### src/rtl/pipeline_defines.sv
// Shared pipeline definitions used by the ID decoder, EX stage and MEM stage.
//   - dm_rd_ctrl / dm_wr_ctrl encodings for loads and stores
//   - MEM-stage bus FSM state type
//   - mem_fault(): misalignment / illegal-combination check for a memory op
package pipeline_defines;

    // Load types carried on dm_rd_ctrl
    localparam logic [2:0] DM_RD_NONE = 3'd0;
    localparam logic [2:0] DM_LB      = 3'd1;
    localparam logic [2:0] DM_LBU     = 3'd2;
    localparam logic [2:0] DM_LH      = 3'd3;
    localparam logic [2:0] DM_LHU     = 3'd4;
    localparam logic [2:0] DM_LW      = 3'd5;
    localparam logic [2:0] DM_LWU     = 3'd6;
    localparam logic [2:0] DM_LD      = 3'd7;

    // Store types carried on dm_wr_ctrl; 5..7 are illegal
    localparam logic [2:0] DM_WR_NONE = 3'd0;
    localparam logic [2:0] DM_SB      = 3'd1;
    localparam logic [2:0] DM_SH      = 3'd2;
    localparam logic [2:0] DM_SW      = 3'd3;
    localparam logic [2:0] DM_SD      = 3'd4;

    // MEM-stage bus FSM
    typedef enum logic [1:0] {
        MEM_IDLE = 2'd0,   // no access outstanding
        MEM_WAIT = 2'd1,   // request issued, waiting for dm_ack
        MEM_HOLD = 2'd2    // data returned while pipeline stalled, buffered
    } mem_state_t;

    // A memory op faults when its offset is not naturally aligned for its
    // size, when it is both a load and a store, or when the store type is
    // one of the unused encodings.
    function automatic logic mem_fault(input logic [2:0] rd_ctrl,
                                       input logic [2:0] wr_ctrl,
                                       input logic [2:0] off);
        logic f;
        f = (rd_ctrl != DM_RD_NONE) && (wr_ctrl != DM_WR_NONE);
        case (rd_ctrl)
            DM_LH, DM_LHU: f |= (off[0] != 1'b0);
            DM_LW, DM_LWU: f |= (off[1:0] != 2'b00);
            DM_LD:         f |= (off != 3'b000);
            default:       ;
        endcase
        case (wr_ctrl)
            DM_SH:             f |= (off[0] != 1'b0);
            DM_SW:             f |= (off[1:0] != 2'b00);
            DM_SD:             f |= (off != 3'b000);
            3'd5, 3'd6, 3'd7:  f = 1'b1;
            default:           ;
        endcase
        return f;
    endfunction

endpackage

### src/rtl/mem_lane_align.sv
// Byte-lane alignment for the 64-bit data-memory bus (purely combinational).
//   off        in   byte offset within the doubleword
//   rd_ctrl    in   load type
//   wr_ctrl    in   store type
//   store_data in   store source register value
//   rdata      in   doubleword returned by memory
//   wdata      out  store data replicated across all lanes of its size
//   wstrb      out  byte write strobes (0 when not a legal store type)
//   load_data  out  extracted and sign/zero-extended load value (0 if not a load)
module mem_lane_align
    import pipeline_defines::*;
(
    input  logic [2:0]  off,
    input  logic [2:0]  rd_ctrl,
    input  logic [2:0]  wr_ctrl,
    input  logic [63:0] store_data,
    input  logic [63:0] rdata,
    output logic [63:0] wdata,
    output logic [7:0]  wstrb,
    output logic [63:0] load_data
);

    // Addressed byte moved down to lane 0
    logic [63:0] lane;
    assign lane = rdata >> {off, 3'b000};

    always_comb begin
        // NOTE: every output gets a default before the case so no path leaves
        // it unassigned, which would otherwise infer a latch.
        wdata = store_data;
        wstrb = 8'h00;
        case (wr_ctrl)
            DM_SB: begin
                wdata = {8{store_data[7:0]}};
                wstrb = 8'h01 << off;
            end
            DM_SH: begin
                wdata = {4{store_data[15:0]}};
                wstrb = 8'h03 << off;
            end
            DM_SW: begin
                wdata = {2{store_data[31:0]}};
                wstrb = 8'h0F << off;
            end
            DM_SD:   wstrb = 8'hFF;
            default: ;
        endcase
    end

    always_comb begin
        load_data = '0;
        case (rd_ctrl)
            DM_LB:   load_data = {{56{lane[7]}},  lane[7:0]};
            DM_LBU:  load_data = {56'd0,          lane[7:0]};
            DM_LH:   load_data = {{48{lane[15]}}, lane[15:0]};
            DM_LHU:  load_data = {48'd0,          lane[15:0]};
            DM_LW:   load_data = {{32{lane[31]}}, lane[31:0]};
            DM_LWU:  load_data = {32'd0,          lane[31:0]};
            DM_LD:   load_data = lane;
            default: ;
        endcase
    end

endmodule

### src/rtl/pipeline_mem_stage.sv
// Memory-access stage of the 5-stage RV64 pipeline.
// Issues one req/ack transaction per load/store, formats lanes, flags
// misaligned/illegal ops, and drives the registered MEM/WB register.
//   clk, reset            clock, asynchronous active-low reset
//   stall_in              stall from the hazard unit (does not include mem_stall)
//   alu_result_EX, pc_MEM, reg_data2_MEM, rd_MEM,
//   rf_wr_en_EX, rf_wr_sel_EX, dm_rd_ctrl_EX, dm_wr_ctrl_EX   EX/MEM register
//   dm_req, dm_we, dm_addr, dm_wdata, dm_wstrb, dm_ack, dm_rdata  data bus
//   mem_stall             freezes IF..MEM while an access is outstanding
//   *_WB                  registered MEM/WB outputs
module pipeline_mem_stage
    import pipeline_defines::*;
#(
    parameter int XLEN = 64
) (
    input  logic            clk,
    input  logic            reset,
    input  logic            stall_in,
    input  logic [XLEN-1:0] alu_result_EX,
    input  logic [XLEN-1:0] pc_MEM,
    input  logic [XLEN-1:0] reg_data2_MEM,
    input  logic [4:0]      rd_MEM,
    input  logic            rf_wr_en_EX,
    input  logic [1:0]      rf_wr_sel_EX,
    input  logic [2:0]      dm_rd_ctrl_EX,
    input  logic [2:0]      dm_wr_ctrl_EX,
    output logic            dm_req,
    output logic            dm_we,
    output logic [XLEN-1:0] dm_addr,
    output logic [XLEN-1:0] dm_wdata,
    output logic [7:0]      dm_wstrb,
    input  logic            dm_ack,
    input  logic [XLEN-1:0] dm_rdata,
    output logic            mem_stall,
    output logic [XLEN-1:0] pc_WB,
    output logic [XLEN-1:0] alu_result_WB,
    output logic [XLEN-1:0] mem_data_WB,
    output logic [4:0]      rd_WB,
    output logic            rf_wr_en_WB,
    output logic [1:0]      rf_wr_sel_WB,
    output logic            misalign_WB
);

    logic [2:0]      off;
    logic            fault;
    logic            access;
    mem_state_t      state, state_next;
    logic            buf_load;
    logic [XLEN-1:0] load_data;
    logic [XLEN-1:0] load_buf;
    logic [XLEN-1:0] mem_data_cap;

    assign off    = alu_result_EX[2:0];
    assign fault  = mem_fault(dm_rd_ctrl_EX, dm_wr_ctrl_EX, off);
    assign access = ((dm_rd_ctrl_EX != DM_RD_NONE) || (dm_wr_ctrl_EX != DM_WR_NONE)) && !fault;

    // Address, direction and lane data are pure functions of the frozen
    // EX/MEM register, so they stay stable for as long as dm_req is held.
    assign dm_addr = {alu_result_EX[XLEN-1:3], 3'b000};
    assign dm_we   = (dm_wr_ctrl_EX != DM_WR_NONE);

    mem_lane_align u_align (
        .off        (off),
        .rd_ctrl    (dm_rd_ctrl_EX),
        .wr_ctrl    (dm_wr_ctrl_EX),
        .store_data (reg_data2_MEM),
        .rdata      (dm_rdata),
        .wdata      (dm_wdata),
        .wstrb      (dm_wstrb),
        .load_data  (load_data)
    );

    always_ff @(posedge clk or negedge reset) begin
        // NOTE: sequential state uses non-blocking assignments so every flop
        // samples the values from before the edge.
        if (!reset) state <= MEM_IDLE;
        else        state <= state_next;
    end

    // dm_ack is only honoured while dm_req is high; a spurious ack in HOLD or
    // with no access pending falls through without effect.
    always_comb begin
        state_next = state;
        dm_req     = 1'b0;
        mem_stall  = 1'b0;
        buf_load   = 1'b0;
        case (state)
            MEM_IDLE, MEM_WAIT: begin
                dm_req    = access;
                mem_stall = access && !dm_ack;
                if (access && dm_ack) begin
                    if (stall_in) begin
                        buf_load   = 1'b1;
                        state_next = MEM_HOLD;
                    end else begin
                        state_next = MEM_IDLE;
                    end
                end else if (access) begin
                    state_next = MEM_WAIT;
                end else begin
                    state_next = MEM_IDLE;
                end
            end
            MEM_HOLD: begin
                mem_stall = stall_in;
                if (!stall_in) state_next = MEM_IDLE;
            end
            default: state_next = MEM_IDLE;
        endcase
    end

    // Data returned during a pipeline stall is replayed from the buffer.
    assign mem_data_cap = !access             ? '0 :
                          (state == MEM_HOLD) ? load_buf : load_data;

    always_ff @(posedge clk or negedge reset) begin
        if (!reset) begin
            pc_WB         <= '0;
            alu_result_WB <= '0;
            mem_data_WB   <= '0;
            rd_WB         <= '0;
            rf_wr_en_WB   <= 1'b0;
            rf_wr_sel_WB  <= '0;
            misalign_WB   <= 1'b0;
            // NOTE: the load buffer is a single register, not a memory array,
            // so it is cleared by reset along with the rest of the state.
            load_buf      <= '0;
        end else begin
            if (buf_load) load_buf <= load_data;
            if (!stall_in) begin
                if (mem_stall) begin
                    // Bubble: WB must not commit anything while waiting
                    rf_wr_en_WB <= 1'b0;
                    rd_WB       <= '0;
                    misalign_WB <= 1'b0;
                end else begin
                    pc_WB         <= pc_MEM;
                    alu_result_WB <= alu_result_EX;
                    mem_data_WB   <= mem_data_cap;
                    rd_WB         <= rd_MEM;
                    rf_wr_en_WB   <= rf_wr_en_EX && !fault;
                    rf_wr_sel_WB  <= rf_wr_sel_EX;
                    misalign_WB   <= fault;
                end
            end
        end
    end

endmodule

### config.mk
export PLATFORM = ihp-sg13g2
export DESIGN_NAME = pipeline_mem_stage
export DESIGN_NICKNAME = d
export VERILOG_FILES = /design/src/rtl/pipeline_defines.sv /design/src/rtl/mem_lane_align.sv /design/src/rtl/pipeline_mem_stage.sv
export SDC_FILE = /design/constraint.sdc
export NUM_CORES = 1
export LEC_CHECK = 0
export BUFFER_PORTS_ARGS = -buffer_cell sg13g2_buf_2
export CORE_ASPECT_RATIO = 1.75
export CORE_MARGIN = 20
export CORE_UTILIZATION = 47
export DETAILED_ROUTE_END_ITERATION = 12
export HOLD_SLACK_MARGIN = 0.15
export PLACE_DENSITY = 0.77
export SLEW_MARGIN = 20
export SYNTH_ARGS = -nofsm -noshare
export SYNTH_HDL_FRONTEND = slang
export SYNTH_HIERARCHICAL = 1
export SYNTH_SLANG_ARGS = --single-unit
export TNS_END_PERCENT = 100
### constraint.sdc
create_clock -name clk -period 1.5 [get_ports clk]
set_input_delay 0.225 -clock clk [delete_from_list [all_inputs] [get_ports clk]]
set_output_delay 0.225 -clock clk [all_outputs]
set_load 0.05 [all_outputs]
Yosys cells after proc, flatten, opt, wreduce, memory -nomap -nowiden
Cells that the tools add are included.
- flip-flop bits (word level): 267
- input bits: 274
- output and inout bits: 340
- reductions and logical operators: 18
- equality and inequality tests: 17
- shifts and indexed selects: 4
- mux-type cells: 20
- bitwise operators: 8
- operator list (kind ; count):
    64-bit one-hot mux with 7 select lines ; 1
    64-bit one-hot mux with 3 select lines ; 1
    64-bit 2-to-1 mux ; 2
    64-bit by 6-bit >> shifter with 64-bit output ; 1
    8-bit one-hot mux with 4 select lines ; 1
    3-bit equality test (second input constant) ; 8
    3-bit by 2-bit equality test with 1-bit output (second input constant) ; 4
    3-bit nonzero test ; 3
    1-bit by 3-bit left shift with 8-bit output (first input constant) ; 1
    2-bit by 3-bit left shift with 8-bit output (first input constant) ; 1
    4-bit by 3-bit left shift with 8-bit output (first input constant) ; 1
    1-bit 2-to-1 mux ; 7
    3-bit by 1-bit equality test with 1-bit output (second input constant) ; 2
    2-bit 2-to-1 mux ; 3
    1-bit bitwise OR ; 6
    2-bit OR reduction ; 3
    1-bit logical AND ; 5
    5-bit 2-to-1 mux ; 1
    1-bit one-hot mux with 4 select lines ; 1
    2-bit one-hot mux with 2 select lines ; 1
    1-bit one-hot mux with 3 select lines ; 1
    3-bit OR reduction ; 1
    2-bit by 1-bit equality test with 1-bit output (second input constant) ; 1
    2-bit equality test (second input constant) ; 1
    other kinds (8) ; 10

Depth between registers and ports, before layout
- depth in word-level cells: 12
- gate-level depth with buffers: 11
- gate-level depth less buffers: 7

By module
The synthesis kept the hierarchy.
- by module, submodules not included (module ; cells each ; area each (um^2) ; instances):
    pipeline_mem_stage ; 897 ; 21462.5 ; 1
    mem_lane_align ; 593 ; 6914.8 ; 1

Worst setup path before layout
No wires, ideal clock.
- path kind: input -> output
- from: in dm_wr_ctrl_EX[0]
- to: out dm_wdata[24]
- data required time: 1.275 ns
- arrival: 1.370 ns
- buffers on the path: 3
- path slack: -0.095 ns
- cell stages on the path: 6
- path through: buf_1 -> buf_1 -> or2_1 -> buf_1 -> o21ai_1 -> a221oi_1
- word-level cells in the longest chain between the ends: 2
- elaborated cells between the ends (all ways): 4
- RTL lines (item ; RTL line ; RTL):
    from (decl) ; pipeline_mem_stage.sv:26 ; input logic [2:0] dm_wr_ctrl_EX,
    3-bit by 2-bit equality test with 1-bit output / 3-bit by 1-bit equality test with 1-bit output (equally long branches) ; mem_lane_align.sv:32 ; case (wr_ctrl)
    64-bit one-hot mux with 3 select lines * ; mem_lane_align.sv:32 ;
    to (decl) ; pipeline_mem_stage.sv:30 ; output logic [XLEN-1:0] dm_wdata,
Every way passes the cells marked *; elsewhere a longest branch is shown, timed or not.

Worst setup path in the final report
- from: in alu_result_EX[0]
- to: reg load_buf[16]
- word-level cells in the longest chain between the ends: 10
- elaborated cells between the ends (all ways): 17
- RTL lines (item ; RTL line ; RTL):
    from (decl) ; pipeline_mem_stage.sv:19 ; input logic [XLEN-1:0] alu_result_EX,
    3-bit nonzero test / 2-bit nonzero test (equally long branches) ; -- ;
    1-bit bitwise OR, on equally long branches ; pipeline_defines.sv:42, pipeline_defines.sv:41 ;
    1-bit one-hot mux with 3 select lines ; pipeline_defines.sv:39 ; case (rd_ctrl)
    1-bit bitwise OR, on equally long branches ; pipeline_defines.sv:48, pipeline_defines.sv:46, pipeline_defines.sv:47 ;
    1-bit one-hot mux with 4 select lines ; pipeline_defines.sv:45 ; case (wr_ctrl)
    1-bit zero test ; pipeline_mem_stage.sv:55 ; assign access = ((dm_rd_ctrl_EX != DM_RD_NONE) || (dm_wr_ctrl_EX != DM_WR_NONE)) && !fault;
    1-bit logical AND ; pipeline_mem_stage.sv:55 ;
    1-bit logical AND ; pipeline_mem_stage.sv:91 ; if (access && dm_ack) begin
    1-bit 2-to-1 mux ; pipeline_mem_stage.sv:91 ;
    1-bit 2-to-1 mux ; pipeline_mem_stage.sv:87 ; case (state)
    to (signal assigned) ; pipeline_mem_stage.sv:129 ; if (buf_load) load_buf <= load_data;
    to (decl) ; pipeline_mem_stage.sv:50 ; logic [XLEN-1:0] load_buf;
Parallel ways exist; a longest one is shown, timed or not.
A chain may end at the register's enable or synchronous reset.

==> results.txt <==
Status: complete, no violations
CTS Buf Count: 43
Max cap viols: 0
Area delta synth->final: 39.72%
Synth unique cells: 35
Area occupied by multi-input gates: 12410 um^2
Most frequent cells in the layout: 697 x buf_2, 348 x mux2_1, 267 x dfrbpq_1, 255 x buf_1, 152 x o21ai_1
Drt wl/cell: 39.25 um
Crit Path Max Fanout: 8
Leakage: 1635 nW
DIE AREA: 82410 um^2
Tot GR Track Use: 14.72%
Post-synthesis compound-gate area fraction: 8.510%
Area leader, netlist: dfrbpq_1
Root buf cell: buf_16
Vias/cell: 6.609
Mapped Area: 28380 um^2
Power density over cell area: 552.9 nW/um^2
Startpoint Class: primary input
Worst setup path category: primary input to register
Remaining Overflow, GRT: 0
Clock sinks: 267
Arrival time worst endpoint: 1620 ps
Initial DRC count: 1323
Hold Fails Final Rpt: 0
Setup_tns: 0 ps
Core area: 59530 um^2
H-tree levels: 3
Post-route cell area: 39650 um^2
Worst Setup End Kind: register
Storage cell area: 13080 um^2
Die W: 225.8 um
Register area share after synthesis: 46.09%
Synth Instances: 1490
CTS max path bufs: 3
Number of core rows: 85
Vias in the first global route: 15710
Largest net degree at the start of global routing: 9
Die height: 365.1 um
Antenna cell count: 0
Fraction of the mapped netlist area in simple logic gates: 10.61%
Max-fanout violation count: 0
Slew HR: 89.32%
I/O pin cnt: 614
Final WL: 96480 um
Non-Filler Instances: 2458
Post-synthesis area per instance: 19.05 um^2
Hold Worst Slack: 182.2 ps
Fin crit share: 98.58%
WP data required: 1640 ps
Post-synthesis mux area share: 24.40%
Xor and xnor area share after synthesis: 0.1535%
Initial antenna violation count: 0
Antenna Nets Post-Route: 0
Hold WC Path Type: primary input to register
Via count: 16250
Yosys top cell area share: 46.09%
Minimum clock period: 1479 ps
VDD IR max: 10730 uV
Main area contributors after synthesis: dfrbpq_1 46%, mux2_1 22%, o21ai_1 4.9%
Most common cell after layout, fill and taps aside: buf_2
Worst skew pair latency: 270 ps
Clock transition at path regs: 20 ps
Initial Util: 47.67%
Yosys Warn Count: 4
Nets: 2727
Largest family of logic cells by synthesized area: multiplexers
Post-Place Cells: 2304
Worst-margin pin slew: 267.8 ps
Drt first pass iters: 5
Final HPWL DP: 72410 um
Final Setup Violations: 0
Final setup margin: 21.27 ps
Num tapcells: 0
DR DRC count: 0
Fraction of layout cells with a size suffix above 1: 34.09%
DP Area: 35530 um^2
Buffers on Ports: 610
CTS tree: built
Synth Register Bits: 267
Slew Limit Fails: 0
Fmax achieved: 676.3 MHz
Pre-CTS setup slack: -355.3 ps
Fillers: 2634
GP Congestion: 0.6828
Worst Skew: 7.192 ps
First-pass GRT wire length: 135000 um
## final cells by class
type / count / area share, %
clock buffer: 50 / 5.720
sequential: 267 / 32.99
multi-input combinational: 915 / 31.29
timing repair buffer: 1130 / 28.67
tie: 3 / 0.05491
inverter: 93 / 1.277
## kinds of logic (layout without fill, tap and decap cells)
kind of cell / count (synthesis) / count (layout)
mux: 364 / 364
flops: 267 / 267
buf+inv: 307 / 1273
simple gates: 304 / 304
xor+xnor: 3 / 3
compound gates: 244 / 244
other cells: 1 / 3
## routing by layer
| layer | wire (um) | up-vias | track usage, % |
|---|---|---|---|
| Metal2 | 45310 | 7877 | 36.21 |
| Metal3 | 43480 | 949 | 22.79 |
| Metal1 | - | 7407 | - |
| Metal4 | 7568 | 12 | 1.502 |
| Metal5 | 109 | - | 0 |
## power breakdown
group	total [mW]	internal (mW)	switching, mW
Sequential	10.5	10.3	0.243
Clock	7.17	4.84	2.33
Combinational	4.23	1.72	2.51
## registers in the layout, indices dropped and copies added, names as in the netlist
signal,count
state,2
load_buf,64
rf_wr_sel_WB,2
rf_wr_en_WB,1
mem_data_WB,64
rd_WB,5
pc_WB,64
misalign_WB,1
alu_result_WB,64
## through the flow
stage	util (%)	power, mW
after floorplan	-	12.95
after global placement	59.66	14.32
after detailed placement	59.68	14.41
after CTS	66.24	21.68
after global routing	66.60	22.33
final	66.60	21.92
## synthesized netlist by cell type (all sizes together)
master  instances
a21o            3
a21oi          24
a221oi         19
a22oi          46
and2           19
and3            9
buf           214
dfrbpq        267
inv            93
mux2          348
mux4           16
nand2          57
nand2b         31
nand3           1
nand3b          4
nand4          66
nor2           33
nor2b          21
nor3            7
nor4           10
o21ai         152
or2             7
or3             6
or4            33
tielo           1
xnor2           2
xor2            1
## final timing paths
path / from / depth (start not counted) / slack (ps) / endpoint
min in group asynchronous: reset / 2 / 330 / alu_result_WB[49]
setup reg to reg: state[1] / 6 / 210 / mem_data_WB[43]
hold reg to reg: rd_WB[1] / 2 / 290 / rd_WB[1]
hold / removal: pc_MEM[51] / 2 / 180 / pc_WB[51]
max in group asynchronous: reset / 4 / 690 / load_buf[30]
setup / recovery: alu_result_EX[0] / 12 / 20 / load_buf[16]
## critical path, cell delays in order
cell and delay, ps:
buf_4 80, buf_8 90, buf_2 80, or3_1 140
a22oi_1 100, buf_4 150, buf_1 80, nand4_1 120
buf_2 130, buf_4 120, buf_1 140, mux2_1 160
## what timing repair did
action | 4_1_cts | 5_1_grt
gates resized for setup | 14 | 28
hold endpoints to repair | 95 | 2
hold buffers | 95 | 2
pin swaps | 1 | 7
setup buffers | 2 | 5
setup endpoints to repair | 46 | 129
(Power assumes the default switching activity.)
